$ cat src/rtl/keyboard_ascii_queue_if.sv
// Keyboard-to-LC-3 character queue bus: scancode input side plus KBSR/KBDR read side.
interface keyboard_ascii_queue_if #(
    parameter int unsigned DEPTH = 8
);
    localparam int unsigned CW = $clog2(DEPTH) + 1;

    logic [7:0]    KeyCode;
    logic          KeyDown;
    logic          Pop;
    logic          Ready;
    logic [7:0]    Data;
    logic [CW-1:0] Count;
    logic          Overflow;
    logic          CapsLock;

    // Driver / register-file side
    modport master (
        output KeyCode, KeyDown, Pop,
        input  Ready, Data, Count, Overflow, CapsLock
    );

    // Queue block side
    modport slave (
        input  KeyCode, KeyDown, Pop,
        output Ready, Data, Count, Overflow, CapsLock
    );
endinterface

$ cat src/rtl/keyboard_ascii_queue.sv
// Scancode-to-ASCII translator with Shift/Ctrl/Caps tracking feeding a small
// character FIFO read by the LC-3 KBSR/KBDR registers.
module keyboard_ascii_queue #(
    parameter int unsigned DEPTH = 8
) (
    input  logic                   Clk,
    input  logic                   Reset_n,
    keyboard_ascii_queue_if.slave  bus
);
    localparam int unsigned AW = $clog2(DEPTH);
    localparam int unsigned CW = AW + 1;

    logic [7:0]    r_code_q, r_code_qq;
    logic          r_down_q, r_down_qq;
    logic          r_shift_l, r_shift_r, r_ctrl, r_caps;
    logic [7:0]    r_mem [DEPTH];
    logic [AW-1:0] r_wr_ptr, r_rd_ptr;
    logic [CW-1:0] r_count;
    logic          r_overflow;

    logic          w_code_chg, w_make, w_break, w_shift;
    logic          w_lut_valid, w_lut_letter;
    logic [7:0]    w_lut_plain, w_lut_shift, w_char;
    logic          w_push_req, w_full, w_empty, w_pop_ok, w_push_ok, w_ovf_set;

    // Two-deep input pipeline for edge/event detection
    always_ff @(posedge Clk or negedge Reset_n) begin
        if (!Reset_n) begin
            r_code_q  <= 8'h00;
            r_code_qq <= 8'h00;
            r_down_q  <= 1'b0;
            r_down_qq <= 1'b0;
        end else begin
            r_code_q  <= bus.KeyCode;
            r_code_qq <= r_code_q;
            r_down_q  <= bus.KeyDown;
            r_down_qq <= r_down_q;
        end
    end

    assign w_code_chg = (r_code_q != r_code_qq);
    assign w_make     = r_down_q & (~r_down_qq | w_code_chg);
    assign w_break    = ~r_down_q & (r_down_qq | w_code_chg);
    assign w_shift    = r_shift_l | r_shift_r;

    // Modifier state: Shift/Ctrl follow make/break, Caps toggles on make only
    always_ff @(posedge Clk or negedge Reset_n) begin
        if (!Reset_n) begin
            r_shift_l <= 1'b0;
            r_shift_r <= 1'b0;
            r_ctrl    <= 1'b0;
            r_caps    <= 1'b0;
        end else if (w_make) begin
            case (r_code_q)
                8'h12:   r_shift_l <= 1'b1;
                8'h59:   r_shift_r <= 1'b1;
                8'h14:   r_ctrl    <= 1'b1;
                8'h58:   r_caps    <= ~r_caps;
                default: ;
            endcase
        end else if (w_break) begin
            case (r_code_q)
                8'h12:   r_shift_l <= 1'b0;
                8'h59:   r_shift_r <= 1'b0;
                8'h14:   r_ctrl    <= 1'b0;
                default: ;
            endcase
        end
    end

    // Set-2 scancode LUT: {valid, is_letter, plain glyph, shifted glyph}
    always_comb begin
        {w_lut_valid, w_lut_letter, w_lut_plain, w_lut_shift} = 18'h0;
        case (r_code_q)
            8'h1C: {w_lut_valid, w_lut_letter, w_lut_plain, w_lut_shift} = {2'b11, 8'h61, 8'h41};
            8'h32: {w_lut_valid, w_lut_letter, w_lut_plain, w_lut_shift} = {2'b11, 8'h62, 8'h42};
            8'h21: {w_lut_valid, w_lut_letter, w_lut_plain, w_lut_shift} = {2'b11, 8'h63, 8'h43};
            8'h23: {w_lut_valid, w_lut_letter, w_lut_plain, w_lut_shift} = {2'b11, 8'h64, 8'h44};
            8'h24: {w_lut_valid, w_lut_letter, w_lut_plain, w_lut_shift} = {2'b11, 8'h65, 8'h45};
            8'h2B: {w_lut_valid, w_lut_letter, w_lut_plain, w_lut_shift} = {2'b11, 8'h66, 8'h46};
            8'h34: {w_lut_valid, w_lut_letter, w_lut_plain, w_lut_shift} = {2'b11, 8'h67, 8'h47};
            8'h33: {w_lut_valid, w_lut_letter, w_lut_plain, w_lut_shift} = {2'b11, 8'h68, 8'h48};
            8'h43: {w_lut_valid, w_lut_letter, w_lut_plain, w_lut_shift} = {2'b11, 8'h69, 8'h49};
            8'h3B: {w_lut_valid, w_lut_letter, w_lut_plain, w_lut_shift} = {2'b11, 8'h6A, 8'h4A};
            8'h42: {w_lut_valid, w_lut_letter, w_lut_plain, w_lut_shift} = {2'b11, 8'h6B, 8'h4B};
            8'h4B: {w_lut_valid, w_lut_letter, w_lut_plain, w_lut_shift} = {2'b11, 8'h6C, 8'h4C};
            8'h3A: {w_lut_valid, w_lut_letter, w_lut_plain, w_lut_shift} = {2'b11, 8'h6D, 8'h4D};
            8'h31: {w_lut_valid, w_lut_letter, w_lut_plain, w_lut_shift} = {2'b11, 8'h6E, 8'h4E};
            8'h44: {w_lut_valid, w_lut_letter, w_lut_plain, w_lut_shift} = {2'b11, 8'h6F, 8'h4F};
            8'h4D: {w_lut_valid, w_lut_letter, w_lut_plain, w_lut_shift} = {2'b11, 8'h70, 8'h50};
            8'h15: {w_lut_valid, w_lut_letter, w_lut_plain, w_lut_shift} = {2'b11, 8'h71, 8'h51};
            8'h2D: {w_lut_valid, w_lut_letter, w_lut_plain, w_lut_shift} = {2'b11, 8'h72, 8'h52};
            8'h1B: {w_lut_valid, w_lut_letter, w_lut_plain, w_lut_shift} = {2'b11, 8'h73, 8'h53};
            8'h2C: {w_lut_valid, w_lut_letter, w_lut_plain, w_lut_shift} = {2'b11, 8'h74, 8'h54};
            8'h3C: {w_lut_valid, w_lut_letter, w_lut_plain, w_lut_shift} = {2'b11, 8'h75, 8'h55};
            8'h2A: {w_lut_valid, w_lut_letter, w_lut_plain, w_lut_shift} = {2'b11, 8'h76, 8'h56};
            8'h1D: {w_lut_valid, w_lut_letter, w_lut_plain, w_lut_shift} = {2'b11, 8'h77, 8'h57};
            8'h22: {w_lut_valid, w_lut_letter, w_lut_plain, w_lut_shift} = {2'b11, 8'h78, 8'h58};
            8'h35: {w_lut_valid, w_lut_letter, w_lut_plain, w_lut_shift} = {2'b11, 8'h79, 8'h59};
            8'h1A: {w_lut_valid, w_lut_letter, w_lut_plain, w_lut_shift} = {2'b11, 8'h7A, 8'h5A};
            8'h16: {w_lut_valid, w_lut_letter, w_lut_plain, w_lut_shift} = {2'b10, 8'h31, 8'h21};
            8'h1E: {w_lut_valid, w_lut_letter, w_lut_plain, w_lut_shift} = {2'b10, 8'h32, 8'h40};
            8'h26: {w_lut_valid, w_lut_letter, w_lut_plain, w_lut_shift} = {2'b10, 8'h33, 8'h23};
            8'h25: {w_lut_valid, w_lut_letter, w_lut_plain, w_lut_shift} = {2'b10, 8'h34, 8'h24};
            8'h2E: {w_lut_valid, w_lut_letter, w_lut_plain, w_lut_shift} = {2'b10, 8'h35, 8'h25};
            8'h36: {w_lut_valid, w_lut_letter, w_lut_plain, w_lut_shift} = {2'b10, 8'h36, 8'h5E};
            8'h3D: {w_lut_valid, w_lut_letter, w_lut_plain, w_lut_shift} = {2'b10, 8'h37, 8'h26};
            8'h3E: {w_lut_valid, w_lut_letter, w_lut_plain, w_lut_shift} = {2'b10, 8'h38, 8'h2A};
            8'h46: {w_lut_valid, w_lut_letter, w_lut_plain, w_lut_shift} = {2'b10, 8'h39, 8'h28};
            8'h45: {w_lut_valid, w_lut_letter, w_lut_plain, w_lut_shift} = {2'b10, 8'h30, 8'h29};
            8'h4E: {w_lut_valid, w_lut_letter, w_lut_plain, w_lut_shift} = {2'b10, 8'h2D, 8'h5F};
            8'h55: {w_lut_valid, w_lut_letter, w_lut_plain, w_lut_shift} = {2'b10, 8'h3D, 8'h2B};
            8'h54: {w_lut_valid, w_lut_letter, w_lut_plain, w_lut_shift} = {2'b10, 8'h5B, 8'h7B};
            8'h5B: {w_lut_valid, w_lut_letter, w_lut_plain, w_lut_shift} = {2'b10, 8'h5D, 8'h7D};
            8'h4C: {w_lut_valid, w_lut_letter, w_lut_plain, w_lut_shift} = {2'b10, 8'h3B, 8'h3A};
            8'h52: {w_lut_valid, w_lut_letter, w_lut_plain, w_lut_shift} = {2'b10, 8'h27, 8'h22};
            8'h41: {w_lut_valid, w_lut_letter, w_lut_plain, w_lut_shift} = {2'b10, 8'h2C, 8'h3C};
            8'h49: {w_lut_valid, w_lut_letter, w_lut_plain, w_lut_shift} = {2'b10, 8'h2E, 8'h3E};
            8'h4A: {w_lut_valid, w_lut_letter, w_lut_plain, w_lut_shift} = {2'b10, 8'h2F, 8'h3F};
            8'h5D: {w_lut_valid, w_lut_letter, w_lut_plain, w_lut_shift} = {2'b10, 8'h5C, 8'h7C};
            8'h0E: {w_lut_valid, w_lut_letter, w_lut_plain, w_lut_shift} = {2'b10, 8'h60, 8'h7E};
            8'h29: {w_lut_valid, w_lut_letter, w_lut_plain, w_lut_shift} = {2'b10, 8'h20, 8'h20};
            8'h5A: {w_lut_valid, w_lut_letter, w_lut_plain, w_lut_shift} = {2'b10, 8'h0A, 8'h0A};
            8'h66: {w_lut_valid, w_lut_letter, w_lut_plain, w_lut_shift} = {2'b10, 8'h08, 8'h08};
            8'h0D: {w_lut_valid, w_lut_letter, w_lut_plain, w_lut_shift} = {2'b10, 8'h09, 8'h09};
            8'h76: {w_lut_valid, w_lut_letter, w_lut_plain, w_lut_shift} = {2'b10, 8'h1B, 8'h1B};
            default: ;
        endcase
    end

    // Apply modifiers: Ctrl folds letters to control codes, Caps only affects letters
    always_comb begin
        w_char = w_lut_plain;
        if (w_lut_letter) begin
            if (r_ctrl)                 w_char = w_lut_shift & 8'h1F;
            else if (w_shift ^ r_caps)  w_char = w_lut_shift;
        end else if (w_shift) begin
            w_char = w_lut_shift;
        end
    end

    assign w_push_req = w_make & w_lut_valid;
    assign w_full     = (r_count == CW'(DEPTH));
    assign w_empty    = (r_count == '0);
    assign w_pop_ok   = bus.Pop & ~w_empty;
    assign w_push_ok  = w_push_req & (~w_full | w_pop_ok);
    assign w_ovf_set  = w_push_req & w_full & ~bus.Pop;

    // FIFO pointers, occupancy and sticky overflow (set beats clear)
    always_ff @(posedge Clk or negedge Reset_n) begin
        if (!Reset_n) begin
            r_wr_ptr   <= '0;
            r_rd_ptr   <= '0;
            r_count    <= '0;
            r_overflow <= 1'b0;
        end else begin
            if (w_push_ok) r_wr_ptr <= r_wr_ptr + AW'(1);
            if (w_pop_ok)  r_rd_ptr <= r_rd_ptr + AW'(1);
            if (w_push_ok && !w_pop_ok)      r_count <= r_count + CW'(1);
            else if (!w_push_ok && w_pop_ok) r_count <= r_count - CW'(1);
            if (w_ovf_set)     r_overflow <= 1'b1;
            else if (w_pop_ok) r_overflow <= 1'b0;
        end
    end

    // Character storage; contents are don't-care after reset
    always_ff @(posedge Clk) begin
        if (w_push_ok) r_mem[r_wr_ptr] <= w_char;
    end

    assign bus.Ready    = ~w_empty;
    assign bus.Data     = w_empty ? 8'h00 : r_mem[r_rd_ptr];
    assign bus.Count    = r_count;
    assign bus.Overflow = r_overflow;
    assign bus.CapsLock = r_caps;
endmodule

$ cat src/flat_wrapper.sv
// flat-port wrapper written by rule: the top's interface ports become plain ports
module keyboard_ascii_queue_flat 
#(
    parameter int unsigned DEPTH = 8
)
  (Clk, Reset_n, bus_KeyCode, bus_KeyDown, bus_Pop, bus_Ready, bus_Data, bus_Count, bus_Overflow, bus_CapsLock);
  keyboard_ascii_queue_if #(.DEPTH(DEPTH)) bus_i ();
  input  logic Clk;
  input  logic Reset_n;
  input wire logic [$bits(bus_i.KeyCode)-1:0] bus_KeyCode;
  input wire logic [$bits(bus_i.KeyDown)-1:0] bus_KeyDown;
  input wire logic [$bits(bus_i.Pop)-1:0] bus_Pop;
  output wire logic [$bits(bus_i.Ready)-1:0] bus_Ready;
  output wire logic [$bits(bus_i.Data)-1:0] bus_Data;
  output wire logic [$bits(bus_i.Count)-1:0] bus_Count;
  output wire logic [$bits(bus_i.Overflow)-1:0] bus_Overflow;
  output wire logic [$bits(bus_i.CapsLock)-1:0] bus_CapsLock;
  assign bus_i.KeyCode = bus_KeyCode;
  assign bus_i.KeyDown = bus_KeyDown;
  assign bus_i.Pop = bus_Pop;
  assign bus_Ready = bus_i.Ready;
  assign bus_Data = bus_i.Data;
  assign bus_Count = bus_i.Count;
  assign bus_Overflow = bus_i.Overflow;
  assign bus_CapsLock = bus_i.CapsLock;
  keyboard_ascii_queue #(.DEPTH(DEPTH)) u_core (.Clk(Clk), .Reset_n(Reset_n), .bus(bus_i));
endmodule
$ cat config.mk
export PLATFORM = asap7
export DESIGN_NAME = keyboard_ascii_queue_flat
export DESIGN_NICKNAME = d
export VERILOG_FILES = /design/src/rtl/keyboard_ascii_queue_if.sv /design/src/rtl/keyboard_ascii_queue.sv /design/src/flat_wrapper.sv
export SDC_FILE = /design/constraint.sdc
export NUM_CORES = 1
export LEC_CHECK = 0
export BUFFER_PORTS_ARGS = -buffer_cell BUFx2_ASAP7_75t_R
export CAP_MARGIN = 20
export CORE_MARGIN = 2.5
export CORE_UTILIZATION = 46
export CORNER = BC
export CTS_BUF_LIST = BUFx2_ASAP7_75t_R BUFx4_ASAP7_75t_R BUFx8_ASAP7_75t_R
export DETAILED_ROUTE_END_ITERATION = 16
export GPL_TIMING_DRIVEN = 0
export PLACE_DENSITY = 0.74
export SLEW_MARGIN = 25
export SYNTH_ARGS = -nofsm -noshare
export SYNTH_HDL_FRONTEND = slang
export SYNTH_SLANG_ARGS = --single-unit
export TNS_END_PERCENT = 20
$ cat constraint.sdc
# times in ps, capacitances in fF
create_clock -name Clk -period 460 [get_ports Clk]
set_input_delay 92 -clock Clk [delete_from_list [all_inputs] [get_ports Clk]]
set_output_delay 92 -clock Clk [all_outputs]
set_load 5 [all_outputs]
== After elaboration in Yosys (flattened, before gate mapping) ==
Memories as Yosys holds them, arrays and structs flattened.
Cells that the tools add are included.
Storage, ports and cells
  bits of input ports: 12
  memories: 1
  logic and storage cells: 140
  output and inout port bits: 15
  latch bits: 0
  bits in registers: 33
  memory bits (writable): 64
  ROM bits: 0
Cells by class
  reduce and logical (&&, ||, !) cells: 14
  shifts and indexed selects: 0
  bitwise gates (word level): 18
  multipliers: 0
  mux-type cells: 27
  equal/unequal tests: 64
  $add $sub $neg: 4
  magnitude comparators: 0
  div/mod/pow operators: 0
Memory list
  u_core.r_mem: words 8, width 8, rd ports 1, clocked after memory_dff 0, wr ports 1, line keyboard_ascii_queue.sv:16  | logic [7:0] r_mem [DEPTH];
Operator list (number)
  7-bit case mux with 52 select lines: 2
  8-bit by 6-bit equality test with 1-bit output (second input constant): 23
  8-bit by 7-bit equality test with 1-bit output (second input constant): 22
  8-bit by 5-bit equality test with 1-bit output (second input constant): 9
  52-bit OR reduction: 1
  26-bit OR reduction: 1
  8-bit 2-to-1 mux: 3
  1-bit 2-to-1 mux: 18
  8-bit by 4-bit equality test with 1-bit output (second input constant): 2
  7-bit 2-to-1 mux: 2
  2-bit != test (second input constant): 6
  3-bit AND reduction: 3
  4-bit 2-to-1 mux: 2
  8-bit != test: 1
  1-bit bitwise AND: 7
  3-bit by 1-bit adder with 3-bit output (second input constant): 2
  1-bit inverter: 6
  2-bit nonzero test: 3
  4-bit by 1-bit adder with 4-bit output (second input constant): 1
  4-bit equality test (second input constant): 1
  4-bit logical NOT: 1
  1-bit bitwise OR: 4
  4-bit by 1-bit subtractor with 4-bit output (second input constant): 1
  1-bit logical AND: 2
  other kinds (3): 4

== Depth between registers and ports, before layout ==
Gate-level depths: netlist of the first run.
  depth after elaboration: 9
  gate-level depth with buffers: 15
  mapped depth without buffers: 12

== Worst setup path after synthesis of the first run ==
No wires, ideal clock.
  kind: reg-to-reg
  from: register u_core.r_code_q[4]
  to: register u_core.r_count[2] (netlist: u_core.bus.Count[2])
  required time: 445.3 ps
  clock period less this slack: 338.2 ps
  stages on the path, launching flop included: 14
  setup time: 14.7 ps
  setup slack: 121.8 ps
  buffers on the path: 1
  data arrival time: 323.5 ps
  path through: DFFASRHQNx1 > BUFx3 > NAND2x1 > NOR2x1 > AO32x1 > OR4x1 > OR4x1 > OAI21x1 > OR3x1 > FAx1 > INVx1 > OA211x2 > AO31x2 > XNOR2x2
Between the ends
  cells in the longest elaborated chain, start to end: 8
  elaborated cells on any way between the ends: 64
  classes of those cells: eq/ne (53); mux (2); bitwise (4); reduce/logical (5)
Ends and longest elaborated chain
  from (decl): line keyboard_ascii_queue.sv:13  | logic [7:0] r_code_q, r_code_qq;
  from (signal assigned): line keyboard_ascii_queue.sv:34  | r_code_q <= bus.KeyCode;
  8-bit by 5-bit equality test with 1-bit output, or another cell as far along: line keyboard_ascii_queue.sv:74  | case (r_code_q)
  52-bit OR reduction (no line) or 1-bit bitwise OR (tied branches)
  1-bit 2-to-1 mux or 1-bit bitwise AND (tied branches): line keyboard_ascii_queue.sv:74, keyboard_ascii_queue.sv:42
  1-bit bitwise AND *: line keyboard_ascii_queue.sv:142  | assign w_push_req = w_make & w_lut_valid;
  1-bit bitwise AND *: line keyboard_ascii_queue.sv:146  | assign w_push_ok = w_push_req & (~w_full | w_pop_ok);
  1-bit logical NOT: line keyboard_ascii_queue.sv:160  | else if (!w_push_ok && w_pop_ok) r_count <= r_count - CW'(1);
  1-bit logical AND: line keyboard_ascii_queue.sv:160
  2-bit nonzero test (no line)
  to (signal assigned): line keyboard_ascii_queue.sv:159  | if (w_push_ok && !w_pop_ok) r_count <= r_count + CW'(1);
  to (signal assigned): line keyboard_ascii_queue.sv:160
  to (decl): line keyboard_ascii_queue.sv:18  | logic [CW-1:0] r_count;
Every way passes the cells marked *; elsewhere a longest branch is shown, timed or not.
A chain may end at the register's enable or synchronous reset.

== Worst setup path after layout of the first run ==
  from: register u_core.r_code_q[6]
  to: register u_core.r_count[2] (netlist: u_core.bus.Count[2])
Same word-level chain as after synthesis.

==> results of run 1 <==
[synth_stat cells, types with 3 or more instances]
library cell   n  area share
AND3x1        62       0.066
INVx1         59       0.031
DFFHQNx1      56        0.20
NAND2x1       49       0.052
AOI21x1       38       0.054
OA21x2        38       0.047
AO21x1        35       0.037
DFFASRHQNx1   33        0.15
OA211x2       33       0.047
OR3x1         27       0.029
BUFx2         25       0.022
AND4x1        20       0.025
BUFx3         15       0.016
AND2x2        14       0.015
NOR2x1        11       0.012
AO32x1        10       0.014
OR4x1         10       0.012
AO22x1         9       0.014
NAND2x2        8       0.014
XNOR2x2        8       0.016
AOI22x1        7       0.012
XOR2x2         7       0.014
AND5x1         6      0.0085
BUFx6f         6       0.011
OAI21x1        6      0.0085
NAND3x1        4      0.0078
OR2x2          4      0.0043
OR5x1          4      0.0057
AOI211x1       3      0.0064
BUFx4f         3      0.0043
INVx2          3      0.0021
OAI22x1        3      0.0053
[per-stage QoR]
step                power [mW]  area (um^2)  cells
floorplan                 1.17         83.7    668
global placement          1.28         88.3    789
detailed placement        1.29         88.3    789
CTS                       1.45         90.0    805
global route              1.50         90.0    805
finish                    1.45         90.0    805
[area by class of cell]
| class | instances | area (um^2) |
|---|---|---|
| inverters | 66 | 3.11 |
| plain buffers | 51 | 4.88 |
| repair buffers | 25 | 1.82 |
| fillers | 870 | 82.2 |
| tie cells | 34 | 1.49 |
| flip-flops and latches | 89 | 28.8 |
| multi-input cells | 428 | 45.4 |
| well taps | 96 | 2.80 |
| clock inverters | 5 | 0.481 |
| clock buffers | 11 | 1.17 |
[logic make-up (layout without fill, tap and decap cells)]
group / count (synthesis) / after routing
flip-flops: 89 / 89
AND/OR/NAND/NOR: 221 / 221
AO/OA/AOI/OAI: 190 / 190
XOR/XNOR: 16 / 16
buffers and inverters: 117 / 158
adder cells (fa/ha/maj): 1 / 1
other: 2 / 34
[worst max path at each step]
stage | end | slack (ps) | cells past startpoint
after floorplan | u_core.bus.Count[2] | 122 | 13
after global placement | u_core.bus.Count[2] | 105 | 14
after detailed placement | u_core.bus.Count[2] | 100 | 14
after CTS | u_core.bus.Count[2] | 96 | 14
after global routing | u_core.bus.Count[2] | 81 | 14
final | u_core.bus.Count[2] | 91 | 14
[registers in the layout, indices dropped and copies added (netlist names)]
signal / count
u_core.r_mem: 56
u_core.r_code_q: 8
u_core.r_code_qq: 8
u_core.bus.Count: 4
u_core.r_rd_ptr: 3
u_core.r_wr_ptr: 3
u_core.bus.CapsLock: 1
u_core.bus.Overflow: 1
u_core.r_ctrl: 1
u_core.r_down_q: 1
u_core.r_down_qq: 1
u_core.r_shift_l: 1
u_core.r_shift_r: 1
[placed cells by master, fill, tap and decap left out, types with 5 or more instances in the layout]
cell         netlist  final
BUFx2             25     51
AND2x2            14     14
DFFASRHQNx1       33     33
AND3x1            62     62
BUFx6f             6      6
AO22x1             9      9
BUFx3             15     15
BUFx4              0      9
NAND2x2            8      8
TIEHIx1            1     33
OR3x1             27     27
INVx1             59     59
AO21x1            35     35
OA21x2            38     38
INVx5              1      5
AOI21x1           38     38
XOR2x2             7      7
AO32x1            10     10
NOR2x1            11     11
OR4x1             10     10
AND4x1            20     20
XNOR2x2            8      8
OA211x2           33     33
AND5x1             6      6
AOI22x1            7      7
DFFHQNx1          56     56
NAND2x1           49     49
OAI21x1            6      6
[power groups by stage]
| stage | Sequential [mW] | Clock, mW | Combinational, mW |
|---|---|---|---|
| floorplan | 0.552 | 0 | 0.617 |
| global route | 0.557 | 0.186 | 0.754 |
| global placement | 0.559 | 0 | 0.717 |
| finish | 0.550 | 0.177 | 0.725 |
| CTS | 0.550 | 0.178 | 0.726 |
| detailed placement | 0.562 | 0 | 0.724 |
[routing by layer]
layer,wire length (um),GRT usage,vias to the layer above,share of wire
M7,0,0,-,0
M5,37,0.0132,0,0.020
M3,912,0.130,454,0.50
M4,217,0.0169,39,0.12
M1,-,-,2352,-
M6,0,0,0,0
M2,640,0.143,3417,0.35
==> flow_metrics.py, run 1 <==
metrics = {
    "placement": {
        "io_buffers": 25,
        "place.gp.congestion": 0.609,
        "post-dp-hpwl_mm": 1.36,
        "place_ws_ps": 99.7,
    },
    "worst_setup_path": {
        "r2r.worst_path.cells": 14,
        "worstPathRequired_ps": 497,
        "r2r_end": "u_core.bus.Count[2]",
        "crit_type": "register to register",
        "cp_max_fo": 10,
        "path_delay_family": "simple AND/OR/NAND/NOR gates",
        "regToRegStartpoint": "u_core.r_code_q[6]",
        "critical-path-slowest-cell": "DFFASRHQNx1",
        "slowest_delay_ps": 47,
        "end_kind": "register",
        "cp.arrival_ps": 406,
        "startpoint_type": "register",
        "crit_buf_inv": 4,
        "crit_path_start": "u_core.r_code_q[6]",
        "regToRegSetupSlack_ps": 91,
        "crit_chain": "BUFx6f -> INVx2 -> AND4x1 -> BUFx3 -> AOI22x1 -> NAND3x1 -> OR4x1 -> OAI21x1 -> OR3x1 -> FAx1 -> INVx1 -> OA211x2 -> AO31x2 -> XNOR2x2",
    },
    "yosys": {
        "syn_area_um2": 82.3,
        "synth.yosys.warnings": 1,
        "syn-mean-instance-area_um2": 0.129,
        "synth.distinct_cells": 46,
        "synthAdderAreaFrac": 0.00248,
        "synthArstFlopShare": 0.371,
        "synthCells": 636,
        "synth_xor_area_frac": 0.0314,
        "synth_compound_area_frac": 0.263,
        "synth_flop_cell": "DFFHQNx1",
        "synth_comb_area_leader": "compound AO/OA/AOI/OAI gates",
        "synth_seq_cells": 89,
        "synth-simple-area-share": 0.254,
        "seq_area_frac_synth": 0.350,
    },
    "hold_path": {
        "min_path_type": "register to register",
        "min-delay-start": "u_core.r_mem[5][3]",
        "min_to": "u_core.r_mem[5][3]",
        "whs_path_depth": 1,
    },
    "timing": {
        "tns_ps": 0,
        "fmax_mhz": 2710,
        "fin_crit_ps": 369,
        "worst_pin_slew_ps": 112,
        "holdWs_ps": 36.4,
        "rsz0062_at_grt": "no",
        "finalCritPeriodShare": 0.802,
        "drv_slew": 0,
        "setup_slack_ps": 90.9,
        "finalClockSkew_ps": 3.46,
        "maxSlewHeadroom": 0.649,
        "hold_viol": 0,
        "finalSetupViolations": 0,
    },
    "cts": {
        "cts_setup_buffers": 0,
        "clock_path_buffers": 2,
        "cts.sinks": 89,
        "postCtsHoldBufs": 0,
        "root_buffer": "BUFx4",
        "post_cts_resized": 0,
        "cts-buffers-inserted": 9,
        "clk_latency_ps": 50,
        "cts_tree": "built",
        "htreeDepth": 3,
        "clk_pin_slew_worst_paths_ps": 22,
    },
    "layout": {
        "diodes": 0,
        "fin_util": 0.523,
        "syn_to_final_growth_pct": 9.32,
        "final_nets": 717,
        "final_layout_size_suffix_gt1_frac": 0.309,
    },
    "die": {
        "die_area_um2": 338,
        "ios": 27,
        "rows": 48,
        "die_w_um": 18.4,
        "core_um2": 172,
        "start_util": 0.478,
        "die_h_um": 18.4,
    },
    "power_and_ir_drop": {
        "leakage_nw": 55.5,
        "pwr-share-clk": 0.122,
        "power_density_nw_per_um2": 16100,
        "p_comb_frac": 0.499,
        "switching_share": 0.392,
        "p_sw_uw": 570,
        "power_frac_seq": 0.379,
        "irDropWorstVdd_v": 0.00489,
        "p_int_uw": 883,
    },
    "drt": {
        "ant_nets": 0,
        "routed_wire_length_per_instance_um": 2.24,
        "first_pass_iters": 4,
        "drt-initial-drc-count": 142,
        "vias_per_cell": 7.78,
        "drcViolationCount": 0,
        "postRouteWirelength_mm": 1.81,
        "vias": 6262,
    },
    "flow_run": {
        "maxCapViolations": 0,
    },
    "run_status": {
        "status": "complete, no violations",
    },
    "global_route": {
        "grt_pass1_wl_mm": 2.83,
        "grt-ovfl-total": 0,
        "grt_pass1_vias": 5564,
        "grt_use_total": 0.0628,
        "grt_max_degree": 34,
    },
}
Note: power is estimated with default switching activity, not from simulation.
==> run 2: changes to the inputs <==
--- a/config.mk
+++ b/config.mk
@@ -13,7 +13,7 @@
 export CTS_BUF_LIST = BUFx2_ASAP7_75t_R BUFx4_ASAP7_75t_R BUFx8_ASAP7_75t_R
 export DETAILED_ROUTE_END_ITERATION = 16
 export GPL_TIMING_DRIVEN = 0
-export PLACE_DENSITY = 0.74
+export PLACE_DENSITY = 0.76
 export SLEW_MARGIN = 25
 export SYNTH_ARGS = -nofsm -noshare
 export SYNTH_HDL_FRONTEND = slang
==> constraint.sdc (replaced) <==
# times in ps, capacitances in fF
create_clock -name Clk -period 320 [get_ports Clk]
set_input_delay 64 -clock Clk [delete_from_list [all_inputs] [get_ports Clk]]
set_output_delay 64 -clock Clk [all_outputs]
set_load 5 [all_outputs]
==> run 2 against run 1 <==
  * The run now ends with setup timing unresolved
  * Flip-flop and latch count is the same
  * Die area did not move
  * Wire length increased by 3.6%
  * Maximum frequency is 13% higher
  * Total power up 44%
  * Sequential share of layout area is 1.4 points lower
  * Setup slack got worse by 97 ps
  * Sequential power up 44%
  * Cell count rose by 3.6%
  * Utilization up 2.3 points
  * Via count is 2.4% higher
  * Count of clock-buffer cells in the layout is 1 higher
  * Largest power group unchanged
==> flow_metrics.py, run 2 (same netlist as run 1, synthesis figures left out) <==
metrics = {
    "layout": {
        "diodes": 0,
        "syn_to_final_growth_pct": 14.2,
        "final_nets": 746,
        "top_register": "u_core.r_mem",
        "mostFrequentLayoutCells": "INVx1, AND3x1, DFFHQNx1",
        "layout_commonest_cell": "INVx1",
        "final_cells": 834,
        "final_layout_size_suffix_gt1_frac": 0.354,
        "reg_top3": "u_core.r_mem x56, u_core.r_code_q x8, u_core.r_code_qq x8",
        "fin_util": 0.546,
        "largest_register_ffs": 56,
        "nFillCells": 882,
    },
    "drt": {
        "first_pass_iters": 4,
        "wl_m3_um": 971,
        "m4WireLength_um": 180,
        "drt-initial-drc-count": 202,
        "vias_per_cell": 7.69,
        "routed_wire_length_per_instance_um": 2.24,
        "vias": 6414,
        "drcViolationCount": 0,
        "wl_m2_um": 688,
        "postRouteWirelength_mm": 1.87,
        "ant_nets": 0,
    },
    "die": {
        "die_h_um": 18.4,
        "die_area_um2": 338,
        "core_um2": 172,
        "start_util": 0.478,
        "die_w_um": 18.4,
        "rows": 48,
        "ios": 27,
    },
    "cts": {
        "root_buffer": "BUFx4",
        "cts_tree": "built",
        "htreeDepth": 3,
        "clock_path_buffers": 2,
        "cts-buffers-inserted": 9,
        "postCtsHoldBufs": 0,
        "cts.sinks": 89,
        "clk_latency_ps": 50,
        "clk_pin_slew_worst_paths_ps": 20,
    },
    "power_and_ir_drop": {
        "power_density_nw_per_um2": 22300,
        "leakage_nw": 60.1,
        "finalPower_mw": 2.10,
        "irDropWorstVdd_v": 0.00664,
    },
    "global_route": {
        "grt_use_total": 0.0656,
        "grt-ovfl-total": 0,
        "grt_pass1_wl_mm": 2.92,
        "grt_pass1_vias": 5672,
        "grt_max_degree": 34,
    },
    "placement": {
        "dp_cells": 789,
        "post-dp-hpwl_mm": 1.36,
        "io_buffers": 25,
        "place.gp.congestion": 0.597,
    },
    "worst_setup_path": {
        "worstPathRequired_ps": 356,
        "end_kind": "register",
        "slowest_delay_ps": 45,
        "startpoint_type": "register",
        "cp_max_fo": 7,
        "crit_type": "register to register",
        "regToRegStartpoint": "u_core.r_code_q[5]",
        "path_delay_family": "simple AND/OR/NAND/NOR gates",
        "critical-path-slowest-cell": "DFFASRHQNx1",
        "crit_path_start": "u_core.r_code_q[5]",
        "cp.arrival_ps": 363,
        "cpMostUsedCell": "BUFx6f",
        "crit_chain": "BUFx6f -> BUFx6f -> AND4x2 -> OR2x2 -> AO33x2 -> OR5x1 -> BUFx3 -> OAI21x1 -> OR3x1 -> FAx1 -> INVx1 -> OA211x2 -> AO31x2 -> XNOR2x2",
        "crit_buf_inv": 4,
    },
    "timing": {
        "hold_viol": 0,
        "holdWs_ps": 10.7,
        "worst_pin_slew_ps": 109,
        "finalCritPeriodShare": 1.02,
        "finalSetupViolations": 1,
        "drv_slew": 0,
        "maxSlewHeadroom": 0.660,
        "setup_slack_ps": -6.48,
        "finalClockSkew_ps": 3.60,
        "rsz0062_at_grt": "yes",
        "fin_crit_ps": 326,
        "fmax_mhz": 3060,
    },
    "hold_path": {
        "min-delay-start": "bus_KeyDown",
        "min_path_type": "input port to register",
    },
    "run_status": {
        "failed_checks": "setup timing",
        "status": "complete, but fails checks",
    },
    "flow_run": {
        "maxCapViolations": 0,
    },
}
[run 2: worst reg2reg max path: cells and delay by family (launching register included)]
family / cells / stage delay [ps]
buf+inv: 4 / 56
fa+ha+maj: 1 / 21
flops: 1 / 45
compound gates: 4 / 76
xor+xnor: 1 / 20
simple gates: 4 / 97
[run 2: worst paths after layout]
path | endpoint | cells after the start | slack, ps
max in group asynchronous | u_core.r_rd_ptr[1] | 1 | 265
worst max-delay path | u_core.bus.Count[2] | 14 | -6
worst min register to register | u_core.r_mem[7][3] | 1 | 36
min in group asynchronous | u_core.r_code_q[1] | 1 | 30
worst max register to register | u_core.bus.Count[2] | 14 | -6
worst min-delay path | u_core.r_down_q | 1 | 11
[run 2: area by class of cell]
| type | count | area, um^2 | share of cell area |
|---|---|---|---|
| multi-input combinational | 428 | 45.9 | 0.489 |
| clock inverter | 4 | 0.335 | 0.00357 |
| buffer | 49 | 5.58 | 0.0594 |
| timing repair buffer | 56 | 4.65 | 0.0495 |
| clock buffer | 12 | 1.24 | 0.0132 |
| tie | 34 | 1.49 | 0.0158 |
| inverter | 66 | 3.11 | 0.0331 |
| sequential | 89 | 28.8 | 0.307 |
| tap | 96 | 2.80 | 0.0298 |
[run 2: power breakdown]
part | internal [mW] | switching [mW] | total, mW | leakage [nW]
logic | 0.512 | 0.551 | 1.06 | 46.8
clock network | 0.0970 | 0.147 | 0.244 | 1.17
registers | 0.673 | 0.117 | 0.790 | 12.1
[run 2: metrics by stage]
stage	worst slack, ps	TNS, ps	instance area [um^2]
6_report	-6.48	-6.48	93.9
5_1_grt	-14.3	-30.2	93.9
4_1_cts	-7.88	-7.88	92.8
3_5_place_dp	-31.7	-116	88.9
3_3_place_gp	-28.2	-62.5	88.9
2_1_floorplan	-10.5	-10.5	84.2
[run 2: layer usage]
layer  global-route usage  part of all wire  up-vias
M2                  0.145              0.37     3497
M3                  0.142              0.52      461
M5                 0.0120             0.017        0
M1                      -                 -     2410
M7                      0                 0        -
M6                      0                 0        0
M4                 0.0162             0.096       46
[run 2: what timing repair did]
item	CTS	global route
pin swaps	11	4
setup buffers	19	12
endpoints found under the setup margin	30	31
resized for setup	16	6
